--- src/rtl/grid_cond_sync_if.sv ---
// Handshake/status bundle between the PEs of one grid and the grid condition barrier.
interface grid_cond_sync_if #(
  parameter int N_PE = 16
);
  logic [N_PE-1:0] active_mask;
  logic [N_PE-1:0] pe_post_valid;
  logic [N_PE-1:0] pe_post_cond;
  logic [N_PE-1:0] pe_post_ready;
  logic [N_PE-1:0] pe_ack;
  logic [15:0]     cond_state;
  logic            cond_valid;
  logic [3:0]      epoch;
  logic            busy;

  modport master (
    output active_mask, pe_post_valid, pe_post_cond, pe_ack,
    input  pe_post_ready, cond_state, cond_valid, epoch, busy
  );

  modport slave (
    input  active_mask, pe_post_valid, pe_post_cond, pe_ack,
    output pe_post_ready, cond_state, cond_valid, epoch, busy
  );
endinterface

--- src/rtl/grid_cond_sync.sv ---
// Grid branch-condition barrier: gathers one condition bit per masked PE, releases the vector once all have posted.
// Posts accepted combinationally, cond_valid one cycle after the final accept; optional collect timeout via GRID_SYNC_TIMEOUT_EN.
module grid_cond_sync #(
  parameter int N_PE      = 16,
  parameter int TIMEOUT_W = 16
) (
  input  logic                 clk,
  input  logic                 rst,
  grid_cond_sync_if.slave      bus
`ifdef GRID_SYNC_TIMEOUT_EN
  ,
  input  logic [TIMEOUT_W-1:0] timeout_cycles,
  output logic                 timeout_err
`endif
);

  typedef enum logic [1:0] {IDLE, COLLECT, RELEASE} state_t;

  state_t          state;
  logic [N_PE-1:0] mask_q;
  logic [N_PE-1:0] arrived;
  logic [N_PE-1:0] acked;
  logic [N_PE-1:0] cond_q;
  logic            cond_valid_q;
  logic            busy_q;
  logic [3:0]      epoch_q;

  logic [N_PE-1:0] mask_eff;
  logic [N_PE-1:0] ready;
  logic [N_PE-1:0] accepted;
  logic [N_PE-1:0] arrived_nxt;
  logic [N_PE-1:0] acked_nxt;
  logic [N_PE-1:0] cond_nxt;
  logic            to_hit;

  // The live mask only matters in IDLE; once an epoch starts the sampled copy rules.
  assign mask_eff    = (state == IDLE) ? bus.active_mask : mask_q;
  assign ready       = (state == RELEASE) ? '0 : (~arrived & mask_eff);
  assign accepted    = bus.pe_post_valid & ready;
  assign arrived_nxt = arrived | accepted;
  assign acked_nxt   = acked | (bus.pe_ack & mask_q);
  assign cond_nxt    = (cond_q & ~accepted) | (bus.pe_post_cond & accepted);

  assign bus.pe_post_ready = ready;
  assign bus.cond_state    = 16'(cond_q);
  assign bus.cond_valid    = cond_valid_q;
  assign bus.busy          = busy_q;
  assign bus.epoch         = epoch_q;

`ifdef GRID_SYNC_TIMEOUT_EN
  logic [TIMEOUT_W-1:0] to_cnt;
  logic [TIMEOUT_W-1:0] to_cnt_inc;
  logic                 timeout_err_q;

  assign to_cnt_inc  = to_cnt + TIMEOUT_W'(1);
  assign to_hit      = (timeout_cycles != '0) && (to_cnt_inc >= timeout_cycles);
  assign timeout_err = timeout_err_q;
`else
  assign to_hit = 1'b0;
`endif

  always_ff @(posedge clk or posedge rst) begin
    if (rst) begin
      state        <= IDLE;
      mask_q       <= '0;
      arrived      <= '0;
      acked        <= '0;
      cond_q       <= '0;
      cond_valid_q <= 1'b0;
      busy_q       <= 1'b0;
      epoch_q      <= 4'd0;
`ifdef GRID_SYNC_TIMEOUT_EN
      to_cnt        <= '0;
      timeout_err_q <= 1'b0;
`endif
    end else begin
      case (state)
        IDLE: begin
          if (accepted != '0) begin
            mask_q  <= bus.active_mask;
            arrived <= arrived_nxt;
            cond_q  <= cond_nxt;
            busy_q  <= 1'b1;
`ifdef GRID_SYNC_TIMEOUT_EN
            to_cnt  <= '0;
`endif
            if (arrived_nxt == bus.active_mask) begin
              state        <= RELEASE;
              cond_valid_q <= 1'b1;
            end else begin
              state <= COLLECT;
            end
          end
        end
        COLLECT: begin
          arrived <= arrived_nxt;
          cond_q  <= cond_nxt;
`ifdef GRID_SYNC_TIMEOUT_EN
          to_cnt  <= to_cnt_inc;
`endif
          if (arrived_nxt == mask_q) begin
            state        <= RELEASE;
            cond_valid_q <= 1'b1;
          end else if (to_hit) begin
            // Missing PEs are dropped from the ack set; their cond bits stay 0.
            state        <= RELEASE;
            cond_valid_q <= 1'b1;
            mask_q       <= arrived_nxt;
`ifdef GRID_SYNC_TIMEOUT_EN
            timeout_err_q <= 1'b1;
`endif
          end
        end
        RELEASE: begin
          acked <= acked_nxt;
          if (acked_nxt == mask_q) begin
            state        <= IDLE;
            arrived      <= '0;
            acked        <= '0;
            cond_q       <= '0;
            cond_valid_q <= 1'b0;
            busy_q       <= 1'b0;
            epoch_q      <= epoch_q + 4'd1;
          end
        end
        default: state <= IDLE;
      endcase
    end
  end

endmodule

--- src/flat_wrapper.sv ---
// flat-port wrapper written by rule: the top's interface ports become plain ports
module grid_cond_sync_flat 
#(
  parameter int N_PE      = 16,
  parameter int TIMEOUT_W = 16
)
  (clk, rst, bus_active_mask, bus_pe_post_valid, bus_pe_post_cond, bus_pe_ack, bus_pe_post_ready, bus_cond_state, bus_cond_valid, bus_epoch, bus_busy);
  grid_cond_sync_if #(.N_PE(N_PE)) bus_i ();
  input  logic clk;
  input  logic rst;
  input wire logic [$bits(bus_i.active_mask)-1:0] bus_active_mask;
  input wire logic [$bits(bus_i.pe_post_valid)-1:0] bus_pe_post_valid;
  input wire logic [$bits(bus_i.pe_post_cond)-1:0] bus_pe_post_cond;
  input wire logic [$bits(bus_i.pe_ack)-1:0] bus_pe_ack;
  output wire logic [$bits(bus_i.pe_post_ready)-1:0] bus_pe_post_ready;
  output wire logic [$bits(bus_i.cond_state)-1:0] bus_cond_state;
  output wire logic [$bits(bus_i.cond_valid)-1:0] bus_cond_valid;
  output wire logic [$bits(bus_i.epoch)-1:0] bus_epoch;
  output wire logic [$bits(bus_i.busy)-1:0] bus_busy;
  assign bus_i.active_mask = bus_active_mask;
  assign bus_i.pe_post_valid = bus_pe_post_valid;
  assign bus_i.pe_post_cond = bus_pe_post_cond;
  assign bus_i.pe_ack = bus_pe_ack;
  assign bus_pe_post_ready = bus_i.pe_post_ready;
  assign bus_cond_state = bus_i.cond_state;
  assign bus_cond_valid = bus_i.cond_valid;
  assign bus_epoch = bus_i.epoch;
  assign bus_busy = bus_i.busy;
  grid_cond_sync #(.N_PE(N_PE), .TIMEOUT_W(TIMEOUT_W)) u_core (.clk(clk), .rst(rst), .bus(bus_i));
endmodule
--- config.mk ---
export PLATFORM = asap7
export DESIGN_NAME = grid_cond_sync_flat
export DESIGN_NICKNAME = d
export VERILOG_FILES = /design/src/rtl/grid_cond_sync_if.sv /design/src/rtl/grid_cond_sync.sv /design/src/flat_wrapper.sv
export SDC_FILE = /design/constraint.sdc
export NUM_CORES = 1
export LEC_CHECK = 0
export CAP_MARGIN = 20
export CORE_MARGIN = 1.2
export CORE_UTILIZATION = 55
export CORNER = WC
export DETAILED_ROUTE_END_ITERATION = 6
export DONT_BUFFER_PORTS = 1
export PLACE_DENSITY = 0.78
export SYNTH_ARGS = -nofsm -noshare
export SYNTH_HDL_FRONTEND = slang
export SYNTH_SLANG_ARGS = --single-unit
--- constraint.sdc ---
# times in ps, capacitances in fF
create_clock -name clk -period 1320 [get_ports clk]
set_input_delay 132 -clock clk [delete_from_list [all_inputs] [get_ports clk]]
set_output_delay 132 -clock clk [all_outputs]
set_load 2 [all_outputs]
; ---- Word-level counts from Yosys, hierarchy flattened
; Cells that the tools add are included.
[totals]
regBits = 72
latch_bits = 0
mem_bits_rw = 0
rom_bits = 0
in_bits = 66
out_inout_bits = 38
elab_cells = 58
n_memories = 0
[op_classes]
add_sub_neg = 1
mul = 0
n_div = 0
magnitude_cmp = 0
eq_ne = 9
n_shift = 0
muxes = 20
bitwise = 10
n_reduce_logical = 10
[op_table]
columns = cell, n
row1 = $mux W16, 6
row2 = $pmux W16 S3, 2
row3 = $and A16 B16 Y16, 5
row4 = $eq A16 B16 Y1, 3
row5 = $or A16 B16 Y16, 3
row6 = $not A16 Y16, 2
row7 = $reduce_bool A16 Y1, 1
row8 = $reduce_and A3 Y1, 3
row9 = $mux W2, 4
row10 = $ne A2 B2 Y1 const B, 3
row11 = $pmux W2 S3, 1
row12 = $mux W1, 5
row13 = $reduce_and A5 Y1, 1
row14 = $add A4 B1 Y4 const B, 1
row15 = $reduce_and A2 Y1, 2
row16 = $pmux W1 S3, 1
row17 = $reduce_bool A3 Y1, 1
row18 = $eq A2 B1 Y1 const B, 1
row19 = $eq A2 B2 Y1 const B, 1
row20 = $logic_not A2 Y1, 1
row21 = $ne A2 B1 Y1 const B, 1
row22 = $pmux W1 S2, 1
row23 = $reduce_bool A2 Y1, 1

; ---- Longest topological paths before layout
; Gate-level depths: netlist of the first run.
[depth]
depth_word = 10
ltp_mapped = 10
depth_no_buf = 7

; ---- Worst setup path before layout of the first run
; OpenSTA, ideal clock, no wires.
[synth_timing]
path_kind = input -> register
from = input bus_active_mask[6]
to = register u_core.cond_q[0] (netlist: u_core.bus.cond_state[0])
setup_ps = 33.9
arrival_ps = 523.8
t_required_ps = 1286.1
slack_ps = 762.3
cell_stages = 9
n_path_buf = 2
cell_sequence = BUFx2 -> AND3x1 -> OA211x2 -> OR4x1 -> NOR2x1 -> AND3x2 -> BUFx3 -> OR3x1 -> AO21x2
[synth_between]
elab_chain_cells = 7
[synth_lines]
columns = item, line_no
row1 = start: declaration, flat_wrapper.sv:11  ; input wire logic [$bits(bus_i.active_mask)-1:0] bus_active_mask;
row2 = $mux W16, grid_cond_sync.sv:37  ; assign mask_eff = (state == IDLE) ? bus.active_mask : mask_q;
row3 = $and A16 B16 Y16, grid_cond_sync.sv:38  ; assign ready = (state == RELEASE) ? '0 : (~arrived & mask_eff);
row4 = $mux W16, grid_cond_sync.sv:38
row5 = $and A16 B16 Y16, grid_cond_sync.sv:39  ; assign accepted = bus.pe_post_valid & ready;
row6 = $reduce_bool A16 Y1, grid_cond_sync.sv:79  ; if (accepted != '0) begin
row7 = $ne A2 B2 Y1 (no source line), n/a
row8 = $reduce_and A3 Y1 (no source line), n/a
row9 = end signal: assignment, grid_cond_sync.sv:82  ; cond_q <= cond_nxt;
row10 = end signal: assignment, grid_cond_sync.sv:97  ; cond_q <= cond_nxt;
row11 = end: declaration, grid_cond_sync.sv:23  ; logic [N_PE-1:0] cond_q;
; Every way passes these cells.
; A chain may end at the register's enable or synchronous reset.

; ---- Worst setup path in the final report of the first run
[layout_timing]
from = register u_core.state[0]
to = register u_core.mask_q[4]
[layout_between]
elab_chain_cells = 7
word_cells_on_any_way = 8
classes_between = eq/ne: 1 / mux: 2 / bitwise: 2 / reduce/logical: 3
[layout_lines]
columns = item, line_no
row1 = start: declaration, grid_cond_sync.sv:19  ; state_t state;
row2 = start signal: assignment, grid_cond_sync.sv:64  ; state <= IDLE;
row3 = start signal: assignment, grid_cond_sync.sv:88  ; state <= RELEASE;
row4 = start signal: assignment, grid_cond_sync.sv:91  ; state <= COLLECT;
row5 = $logic_not A2 Y1, "grid_cond_sync.sv:37, grid_cond_sync.sv:77"
row6 = $mux W16, grid_cond_sync.sv:37
row7 = $and A16 B16 Y16, grid_cond_sync.sv:38
row8 = $mux W16, grid_cond_sync.sv:38
row9 = $and A16 B16 Y16, grid_cond_sync.sv:39
row10 = $reduce_bool A16 Y1, grid_cond_sync.sv:79
row11 = $reduce_and A2 Y1 (no source line) *, n/a
row12 = end signal: assignment, grid_cond_sync.sv:80  ; mask_q <= bus.active_mask;
row13 = end signal: assignment, grid_cond_sync.sv:108  ; mask_q <= arrived_nxt;
row14 = end: declaration, grid_cond_sync.sv:20  ; logic [N_PE-1:0] mask_q;
; Mark *: on every way between the ends. The rest lies on a longest branch, timed or not.

==> summary.txt, run 1 <==
Final layout
  • Post-layout nets: 809
  • Fraction of layout instances using a drive strength above 1: 0.2487
  • Cell area after layout: ~90 um^2
  • Count of inserted antenna diode cells: 0
  • Area overhead of the layout relative to synthesis: 3.644%

Worst setup path
  • Series of cell instances along the critical path: BUFx3 > NOR2x1 > OA211x2 > OR4x1 > NOR2x1 > AO21x2 > OA21x2
  • Buf/Inv on CP: 1
  • Most prevalent standard cell on the critical path: NOR2x1
  • Capturing element type of the critical path: flip-flop
  • CP Data Required Time: 1385 ps
  • Category of the worst setup path launch point: flip-flop
  • Crit Path Max Fanout: 49
  • Category of the most critical setup path: flip-flop to flip-flop
  • CP Data Arrival Time: 792 ps
  • Category of cells accounting for the largest share of critical-path delay: compound AO/OA/AOI/OAI gates
  • Maximum cell stage delay along the critical path: between 100 and 150 ps
  • Slowest stage cell on the critical path: AO21x2

STA
  • Number of hold-slack violations in the final timing report: 0
  • Upper clock frequency limit: ~1.4 GHz
  • Slew Limit Headroom: 0.1921
  • Final setup violation count: 0
  • Crit share post-route: 0.5507
  • RSZ-0062 raised after global routing: false
  • Actual transition at the worst max-transition pin: 258.5 ps
  • Final Skew: 7.519 ps
  • Clock period minus final worst setup slack: about 730 ps
  • Final TNS setup: 0 ps
  • Max-slew violations: 0

CTS
  • Depth of the CTS H-tree: 3
  • CTS resizes: 0
  • Clk pin slew, worst setup/hold paths: between 30 and 40 ps
  • CTS tree: built
  • Cell at the root of the clock tree: BUFx4
  • Number of buffers between clock root and the deepest sink: 2
  • Hold buffer count at CTS: 0
  • Number of clock sinks: 72
  • Later-pin clock latency in the skew report: between 90 and 100 ps
  • Setup bufs post-CTS: 0
  • CTS Buf Count: 9

GRT
  • Gr usage total: 0.1227
  • Largest net degree at the start of global routing: 50
  • Vias in the first global route: 6359
  • GRT Residual Overflow: 0
  • Wire length of the first global-routing pass: 3.502 mm

Min path
  • Path class of the lowest-slack min-delay path: input pin to asynchronous set/reset pin

Yosys
  • Async set or reset register ratio after synthesis: 1.000
  • Top cells by count, synth: INVx1, DFFASRHQNx1, OA21x2
  • Syn Area/Cell: 0.1211 um^2
  • Cell type contributing the most total cell area after synthesis: DFFASRHQNx1
  • Post-synthesis sequential area ratio: 0.3144
  • Most common cell in the synthesized netlist: INVx1
  • Synth unique cells: 40
  • Fraction of synthesized cell area taken by the top area cell type: 0.3144
  • Post-synthesis register bit count: 72
  • Number of instances in the synthesized netlist: 717
  • Cell area after synthesis: 86.82 um^2
  • Cells taking the most area after synthesis: DFFASRHQNx1, OA21x2, INVx1
  • Number of warnings reported in the yosys synthesis log: 1
  • Most used DFF post-synth: DFFASRHQNx1

Routing
  • Routed wl M3: 1.052 mm
  • Number of detailed-routing iterations run before antenna repair: 4
  • Routed M2 length: about 670 um
  • Violation count after the first detailed-route iteration: 325
  • Total length of routed wires: approximately 2.3 mm
  • Vias post-DR: 7308
  • Post-DR vias/cell: 8.721
  • Routed Antenna Nets: 0
  • Number of design rule violations left after detail routing: 0
  • Wire per inst: between 2 and 3 um
  • Sum of M4 wire segment lengths after detailed routing: 472 um

Die
  • I/O pin total: 104
  • Initial core utilization: 0.5729
  • Core outline area: 151.6 um^2
  • Die width: 14.96 um
  • Vert. Die Dim: 14.96 um
  • Standard-cell rows: 45
  • Die area: 223.9 um^2

Pwr
  • IR Drop Worst-Case VDD: 1.159 mV
  • Power per unit of standard cell area: approximately 4000 nW/um^2
  • Leakage: 888.8 nW

Placement
  • IO Port Bufs: 0
  • Detailed placer's ending HPWL: about 1.8 mm
  • Dpl cell area: between 80 and 90 um^2
  • Final estimated routing congestion in global placement: 0.6849

Run status
  • Status: complete, no violations

Flow run
  • Max-cap viol count: 0
==> power breakdown <==
group          leakage [nW]  switching, mW  total (mW)  internal (mW)
clock                  36.0         0.0181      0.0389         0.0207
sequential              194         0.0348       0.120         0.0847
combinational           659          0.110       0.204         0.0934
total                   889          0.163       0.363          0.199
==> placed cells by master (no fill, tap or decap), drive strengths merged, types with 3 or more instances in the layout <==
master,n
AND2,28
OAI21,10
AO33,3
AO22,7
OA33,14
AND3,50
XNOR2,3
AO21,32
AO32,17
DFFASRHQN,72
OR5,4
NOR2,33
INV,113
AOI21,18
OR4,9
AOI211,3
OA211,24
TIEHI,72
NAND2,40
OA21,70
AND4,42
BUF,18
AOI22,9
OR3,43
AO31,3
==> sequential cells by signal, indices dropped and copies added, names as in the netlist <==
signal,count
u_core.acked,16
u_core.arrived,16
u_core.bus.busy,1
u_core.bus.cond_state,16
u_core.bus.cond_valid,1
u_core.bus.epoch,4
u_core.mask_q,16
u_core.state,2
==> metrics by stage <==
stage	hold WS, ps	power, mW	util	std cells	setup slack [ps]
2_1_floorplan	80.29	0.3070	-	788	762.3
5_1_grt	34.56	0.3745	0.5937	838	578.3
3_3_place_gp	83.89	0.3171	0.5806	822	640.8
3_5_place_dp	84.05	0.3208	0.5806	822	628.2
4_1_cts	41.26	0.3593	0.5937	838	621.4
6_report	41.11	0.3630	0.5937	838	593.1
==> layout make-up <==
type | count | area [um^2]
fillers | 772 | 61.57
multi-input cells | 473 | 49.73
flip-flops and latches | 72 | 27.29
inverters | 111 | 4.884
tie cells | 72 | 3.149
well taps | 90 | 2.624
clock buffers | 14 | 1.808
repair buffers | 4 | 0.3062
clock inverters | 2 | 0.1895
==> layer usage <==
layer | global-route usage | vias to the layer above | share of wire
M6 | 0 | 0 | 0
M1 | - | 2536 | -
M4 | 0.07082 | 97 | 0.20
M5 | 0.03734 | 2 | 0.049
M3 | 0.2320 | 874 | 0.46
M2 | 0.2628 | 3799 | 0.29
M7 | 0 | - | 0
==> cell families (layout without fill, tap and decap cells) <==
group / after synthesis / after routing / synth area share
DFF: 72 / 72 / 0.3144
buffers and inverters: 171 / 131 / 0.1125
xor gates and xnor gates: 3 / 3 / 0.005542
and+or+nand+nor: 254 / 254 / 0.2761
other: 1 / 72 / 0.0005038
AOI/OAI and AO/OA: 216 / 216 / 0.2910
==> worst paths after layout <==
check | endpoint | startpoint | slack (ps) | depth (start not counted)
max | u_core.mask_q[4] | u_core.state[0] | 593 | 7
min | u_core.bus.epoch[3] | rst | 41 | 1
max reg2reg | u_core.mask_q[4] | u_core.state[0] | 593 | 7
min reg2reg | u_core.bus.busy | u_core.bus.busy | 83 | 1
max in group asynchronous | u_core.arrived[8] | rst | 1082 | 2
min in group clk | u_core.mask_q[12] | bus_active_mask[12] | 42 | 1
Note: power is estimated with default switching activity, not from simulation.
==> run 2, diff against run 1 <==
Settings changed: PLACE_DENSITY 0.78 to 0.81.
Clock period 1320 ps to 660 ps, I/O delays scaled along.
==> summary.txt, run 2 (synthesis gave the netlist of run 1 again) <==
Pwr
  • Power per unit of standard cell area: 7745 nW/um^2 (was 4034 nW/um^2)
  • Leakage: 984.8 nW (was 888.8 nW)
  • Post-layout power: 0.7481 mW (was 0.3630 mW)
  • IR Drop Worst-Case VDD: 2.277 mV (was 1.159 mV)

STA
  • Number of hold-slack violations in the final timing report: 0 (unchanged)
  • Actual transition at the worst max-transition pin: 218.6 ps (was 258.5 ps)
  • Final setup violation count: 0 (unchanged)
  • Upper clock frequency limit: 1.652 GHz (was 1.376 GHz)
  • Final Skew: 8.057 ps (was 7.519 ps)
  • RSZ-0062 raised after global routing: false (unchanged)
  • Final TNS setup: 0 ps (unchanged)
  • Clock period minus final worst setup slack: 605.3 ps (was 726.9 ps)
  • Crit share post-route: 0.9171 (was 0.5507)
  • Max-slew violations: 0 (unchanged)
  • Slew Limit Headroom: 0.3168 (was 0.1921)

Die
  • Die area: 223.9 um^2 (unchanged)
  • Vert. Die Dim: 14.96 um (unchanged)
  • Die width: 14.96 um (unchanged)
  • I/O pin total: 104 (unchanged)
  • Initial core utilization: 0.5729 (unchanged)
  • Standard-cell rows: 45 (unchanged)
  • Core outline area: 151.6 um^2 (unchanged)

Placement
  • Detailed placer's ending HPWL: 1.948 mm (was 1.794 mm)
  • Final estimated routing congestion in global placement: 0.6761 (was 0.6849)
  • IO Port Bufs: 0 (unchanged)
  • Dpl cell area: 90.29 um^2 (was 87.99 um^2)
  • Placed cells: 850 (was 822)

Routing
  • Violation count after the first detailed-route iteration: 254 (was 325)
  • Sum of M4 wire segment lengths after detailed routing: 442 um (was 472 um)
  • Number of detailed-routing iterations run before antenna repair: 4 (unchanged)
  • Routed Antenna Nets: 0 (unchanged)
  • Routed M2 length: 754 um (was 670 um)
  • Vias post-DR: 7799 (was 7308)
  • Total length of routed wires: 2.537 mm (was 2.308 mm)
  • Wire per inst: 2.737 um (was 2.754 um)
  • Number of design rule violations left after detail routing: 0 (unchanged)
  • Routed wl M3: 1.215 mm (was 1.052 mm)
  • Post-DR vias/cell: 8.413 (was 8.721)

CTS
  • Number of clock sinks: 72 (unchanged)
  • CTS tree: built (unchanged)
  • CTS Buf Count: 9 (unchanged)
  • Cell at the root of the clock tree: BUFx4 (unchanged)
  • Depth of the CTS H-tree: 3 (unchanged)
  • Later-pin clock latency in the skew report: 97 ps (was 96 ps)
  • Number of buffers between clock root and the deepest sink: 2 (unchanged)
  • Clk pin slew, worst setup/hold paths: 34 ps (was 36 ps)

Min path
  • Hold path cells: 2
  • Worst hold endpoint: u_core.mask_q[5]
  • Path class of the lowest-slack min-delay path: input pin to flip-flop (was input pin to asynchronous set/reset pin)
  • Hold path start: bus_active_mask[5]

GRT
  • Vias in the first global route: 6965 (was 6359)
  • Wire length of the first global-routing pass: 3.775 mm (was 3.502 mm)
  • Gr usage total: 0.1336 (was 0.1227)
  • GRT Residual Overflow: 0 (unchanged)
  • Largest net degree at the start of global routing: 46 (was 50)

Final layout
  • Most common cell after layout, fill and taps aside: INVx1 (unchanged)
  • Area overhead of the layout relative to synthesis: 11.25% (was 3.644%)
  • Layout Cells excl Fill: 927 (was 838)
  • Fillers: 807 (was 772)
  • Post-layout nets: 900 (was 809)
  • Fraction of layout instances using a drive strength above 1: 0.3286 (was 0.2487)
  • Cell area after layout: 96.59 um^2 (was 89.99 um^2)
  • Count of inserted antenna diode cells: 0 (unchanged)
  • Most frequent cells in the layout: INVx1, BUFx2, DFFASRHQNx1, TIEHIx1, OA21x2 (was INVx1, DFFASRHQNx1, TIEHIx1)

Worst setup path
  • Category of the most critical setup path: flip-flop to flip-flop (unchanged)
  • Critical register-to-register path startpoint: u_core.state[0] (unchanged)
  • Reg-to-Reg End: u_core.bus.cond_state[0] (was u_core.mask_q[4])
  • CP Data Required Time: 729 ps (was 1385 ps)
  • Depth of the most critical reg-to-reg path: 8 (was 7)
  • Category of the worst setup path launch point: flip-flop (unchanged)
  • CP Data Arrival Time: 674 ps (was 792 ps)
  • Crit Path Max Fanout: 26 (was 49)
  • Capturing element type of the critical path: flip-flop (unchanged)
  • FF-to-FF setup slack: 55 ps (was 593 ps)

Flow run
  • Max-cap viol count: 0 (unchanged)

Run status
  • Status: complete, no violations (unchanged)
run 2: critical path, cell delays in order, from the launching register on:
cell and delay [ps]:
DFFASRHQNx1 94, BUFx3 79, AND3x1 65, OA211x2 53, OR4x1 32, NOR2x1 30
NAND3x1 106, AND4x1 74, AO21x2 28
run 2: area by class of cell:
type                            instances  area [um^2]  share of cell area
Tap cell                               90        2.624             0.02717
Sequential cell                        72        27.29              0.2826
Multi-Input combinational cell        473        49.73              0.5149
Tie cell                               72        3.149             0.03260
Clock buffer                           13        1.604             0.01660
Inverter                              111        4.884             0.05057
Timing Repair Buffer                   95        7.203             0.07457
Clock inverter                          1       0.1021            0.001057
run 2: through the flow:
stage          setup slack (ps)    util  hold WS (ps)
2_1_floorplan             118.3       -         80.29
3_3_place_gp              81.19  0.5958         81.43
3_5_place_dp              72.23  0.5958         81.54
4_1_cts                   65.67  0.6306        0.4724
5_1_grt                   43.28  0.6373        0.1130
6_report                  54.69  0.6373         4.245
run 2: routing by layer:
| layer | vias to the layer above | part of all wire | global-route usage |
|---|---|---|---|
| M1 | 2716 | - | - |
| M2 | 4146 | 0.30 | 0.2777 |
| M3 | 814 | 0.48 | 0.2664 |
| M4 | 117 | 0.17 | 0.06682 |
| M5 | 6 | 0.047 | 0.04296 |
| M6 | 0 | 0.0016 | 0 |
| M7 | - | 0 | 0 |
run 2: power by group:
part           switching (mW)  internal, mW
Sequential             0.0361         0.169
Combinational           0.265         0.205
Clock                  0.0359        0.0359
run 2: worst max-delay path by stage:
stage                          startpoint                        to  slack [ps]  cells after the start
after CTS                 u_core.state[0]         u_core.mask_q[14]          66                      8
after global routing      u_core.state[0]         u_core.mask_q[14]          43                      8
after detailed placement  u_core.state[0]  u_core.bus.cond_state[4]          72                      8
final                     u_core.state[0]  u_core.bus.cond_state[0]          55                      8
after global placement    u_core.state[0]  u_core.bus.cond_state[4]          81                      8
after floorplan           u_core.state[0]  u_core.bus.cond_state[0]         118                      9
run 2: repair_timing:
item                                   4_1_cts  5_1_grt
endpoints found under the hold margin       92       14
hold buffers                                49       14
setup endpoints to repair                    0        0
resized for setup                            0        0
setup buffers                                0        0
==> run 3, diff against run 2 <==
Settings changed: CORE_UTILIZATION 55 to 40, GPL_TIMING_DRIVEN set to 0, PLACE_DENSITY 0.81 to 0.58.
==> summary.txt, run 3 (synthesis gave the netlist of run 1 again) <==
Worst setup path
  • Category of cells accounting for the largest share of critical-path delay: buffers and inverters (was simple AND/OR/NAND/NOR gates)
  • Most prevalent standard cell on the critical path: BUFx2
  • Reg-to-Reg End: u_core.mask_q[14] (was u_core.bus.cond_state[0])
  • Category of the most critical setup path: flip-flop to flip-flop (unchanged)
  • Maximum cell stage delay along the critical path: 114 ps (was 106 ps)
  • Slowest stage cell on the critical path: DFFASRHQNx1 (was NAND3x1)
  • Number of gates on the worst path with buffers counted: 10 (was 8)
  • CP Data Required Time: 729 ps (about the same)
  • Crit Path Max Fanout: 10 (was 26)
  • Depth of the most critical reg-to-reg path: 10 (was 8)
  • Capturing element type of the critical path: flip-flop (unchanged)
  • Buf/Inv on CP: 4 (was 1)
  • Category of the worst setup path launch point: flip-flop (unchanged)
  • Series of cell instances along the critical path: BUFx2 > AND3x1 > OA211x2 > OR4x1 > NOR2x1 > AO21x1 > BUFx3 > BUFx2 > OA21x2 > BUFx2 (was BUFx3 > AND3x1 > OA211x2 > OR4x1 > NOR2x1 > NAND3x1 > AND4x1 > AO21x2)
  • FF-to-FF setup slack: 18 ps (was 55 ps)
  • CP Data Arrival Time: 711 ps (was 674 ps)
  • Critical register-to-register path startpoint: u_core.state[0] (unchanged)

Pwr
  • Internal Pwr Total: 0.4238 mW (was 0.4099 mW)
  • Portion of total power attributed to the clock network: 0.098 (was 0.096)
  • Net switching power figure: 0.3568 mW (was 0.3372 mW)
  • Leakage: 1033 nW (was 984.8 nW)
  • Fraction of power spent switching nets: 0.4565 (was 0.4508)
  • Power per unit of standard cell area: 7883 nW/um^2 (was 7745 nW/um^2)
  • Combinational fraction of design power: 0.656 (was 0.629)
  • Relative contribution of sequential cells to total power: 0.245 (was 0.275)
  • IR Drop Worst-Case VDD: 2.224 mV (was 2.277 mV)

Routing
  • Post-DR vias/cell: 8.246 (was 8.413)
  • Wire per inst: 2.888 um (was 2.737 um)
  • Routed M2 length: 1.007 mm (was 754 um)
  • Violation count after the first detailed-route iteration: 297 (was 254)
  • Number of detailed-routing iterations run before antenna repair: 5 (was 4)
  • Number of design rule violations left after detail routing: 0 (unchanged)
  • Vias post-DR: 7933 (was 7799)
  • Routed Antenna Nets: 0 (unchanged)
  • Routed wl M3: 1.281 mm (was 1.215 mm)
  • Total length of routed wires: 2.778 mm (was 2.537 mm)
  • Uppermost layer routed: M5 (was M6)
  • Sum of M4 wire segment lengths after detailed routing: 377 um (was 442 um)

CTS
  • Later-pin clock latency in the skew report: 96 ps (was 97 ps)
  • CTS Buf Count: 9 (unchanged)
  • Clk pin slew, worst setup/hold paths: 40 ps (was 34 ps)
  • Number of clock sinks: 72 (unchanged)
  • CTS resizes: 0 (unchanged)
  • Cell at the root of the clock tree: BUFx4 (unchanged)
  • Depth of the CTS H-tree: 3 (unchanged)
  • CTS tree: built (unchanged)
  • Number of buffers between clock root and the deepest sink: 2 (unchanged)

Placement
  • Final estimated routing congestion in global placement: 0.6140 (was 0.6761)
  • IO Port Bufs: 0 (unchanged)
  • Pre-CTS setup slack: 51.51 ps (was 72.23 ps)
  • Placed cells: 898 (was 850)
  • Detailed placer's ending HPWL: 2.119 mm (was 1.948 mm)

Flow run
  • Max-cap viol count: 0 (unchanged)

Final layout
  • Most common cell after layout, fill and taps aside: INVx1 (unchanged)
  • Count of inserted antenna diode cells: 0 (unchanged)
  • Area overhead of the layout relative to synthesis: 14.21% (was 11.25%)
  • Post-layout utilization of the core: 0.4630 (was 0.6373)
  • Layout Cells excl Fill: 962 (was 927)
  • Post-layout nets: 915 (was 900)
  • Fraction of layout instances using a drive strength above 1: 0.3407 (was 0.3286)
  • Multi-input gate area in the final layout: 49.72 um^2 (was 49.73 um^2)
  • Most frequent cells in the layout: INVx1, BUFx2, DFFASRHQNx1, TIEHIx1, OA21x2 (unchanged)
  • Fillers: 1134 (was 807)
  • Register area: 27.29 um^2 (unchanged)

STA
  • Upper clock frequency limit: 1.557 GHz (was 1.652 GHz)
  • Crit share post-route: 0.9730 (was 0.9171)
  • Final setup margin: 17.84 ps (was 54.69 ps)
  • Final TNS setup: 0 ps (unchanged)
  • Final setup violation count: 0 (unchanged)
  • Number of hold-slack violations in the final timing report: 0 (unchanged)
  • Slew Limit Headroom: 0.6330 (was 0.3168)
  • Clock period minus final worst setup slack: 642.2 ps (was 605.3 ps)
  • RSZ-0062 raised after global routing: false (unchanged)
  • Actual transition at the worst max-transition pin: 117.4 ps (was 218.6 ps)
  • Final Skew: 6.834 ps (was 8.057 ps)
  • Max-slew violations: 0 (unchanged)

Die
  • Die area: 293.5 um^2 (was 223.9 um^2)
  • Vert. Die Dim: 17.13 um (was 14.96 um)
  • Core outline area: 214.2 um^2 (was 151.6 um^2)
  • Initial core utilization: 0.4054 (was 0.5729)
  • I/O pin total: 104 (unchanged)
  • Die width: 17.13 um (was 14.96 um)
  • Standard-cell rows: 54 (was 45)

GRT
  • Wire length of the first global-routing pass: 4.052 mm (was 3.775 mm)
  • Gr usage total: 0.1112 (was 0.1336)
  • GRT Residual Overflow: 0 (unchanged)
  • Vias in the first global route: 6916 (was 6965)
  • Largest net degree at the start of global routing: 30 (was 46)

Min path
  • Path class of the lowest-slack min-delay path: input pin to asynchronous set/reset pin (was input pin to flip-flop)

Run status
  • Status: complete, no violations (unchanged)
==> run 3: changes by cell type in the layout (fill, tap and decap cells not counted), sizes merged <==
cell | before | now
BUF | 108 | 122
INV | 112 | 115
==> run 3: metrics by stage <==
stage / hold WS [ps] / area, um^2 / total power, mW
CTS: 0.2954 / 98.94 / 0.7743
global placement: 81.64 / 93.08 / 0.6852
finish: 5.780 / 99.16 / 0.7817
detailed placement: 65.97 / 93.75 / 0.6897
floorplan: 80.29 / 89.93 / 0.6131
global route: 3.403 / 99.16 / 0.8068
==> run 3: cell type report <==
| cell class | count | share of cell area |
|---|---|---|
| Buffer | 60 | 0.04955 |
| Clock buffer | 12 | 0.01514 |
| Clock inverter | 4 | 0.004117 |
| Inverter | 111 | 0.04926 |
| Multi-Input combinational cell | 473 | 0.5014 |
| Sequential cell | 72 | 0.2753 |
| Tap cell | 108 | 0.03176 |
| Tie cell | 72 | 0.03176 |
| Timing Repair Buffer | 50 | 0.04176 |
==> run 3: timing repair <==
item	CTS	global route
hold endpoints to repair	54	3
hold buffers	45	3
setup buffers	0	0
==> run 3: worst min-delay path, cell delays in order <==
cell and delay, ps:
BUFx2 26, INVx3 18, BUFx16f 35
==> run 3: how the worst max path moves through the flow <==
stage	startpoint	end	slack (ps)
6_report	u_core.state[0]	u_core.mask_q[14]	18
3_3_place_gp	u_core.state[0]	u_core.mask_q[7]	52
5_1_grt	u_core.state[0]	u_core.mask_q[13]	7
2_1_floorplan	u_core.state[0]	u_core.bus.cond_state[0]	118
4_1_cts	u_core.state[0]	u_core.mask_q[14]	28
3_5_place_dp	u_core.state[0]	u_core.mask_q[7]	52
==> run 3: power by group through the flow <==
stage | clock [mW] | combinational (mW) | sequential [mW]
floorplan | 0 | 0.422 | 0.192
global placement | 0 | 0.490 | 0.195
detailed placement | 0 | 0.495 | 0.195
CTS | 0.0773 | 0.505 | 0.192
global route | 0.0808 | 0.532 | 0.194
finish | 0.0768 | 0.513 | 0.192
==> run 3: routing by layer <==
metal / up-vias / global-route usage
M1: 2748 / -
M2: 4357 / 0.2478
M3: 701 / 0.2149
M4: 127 / 0.05192
M5: 0 / 0.03009
M6: 0 / 0
M7: - / 0
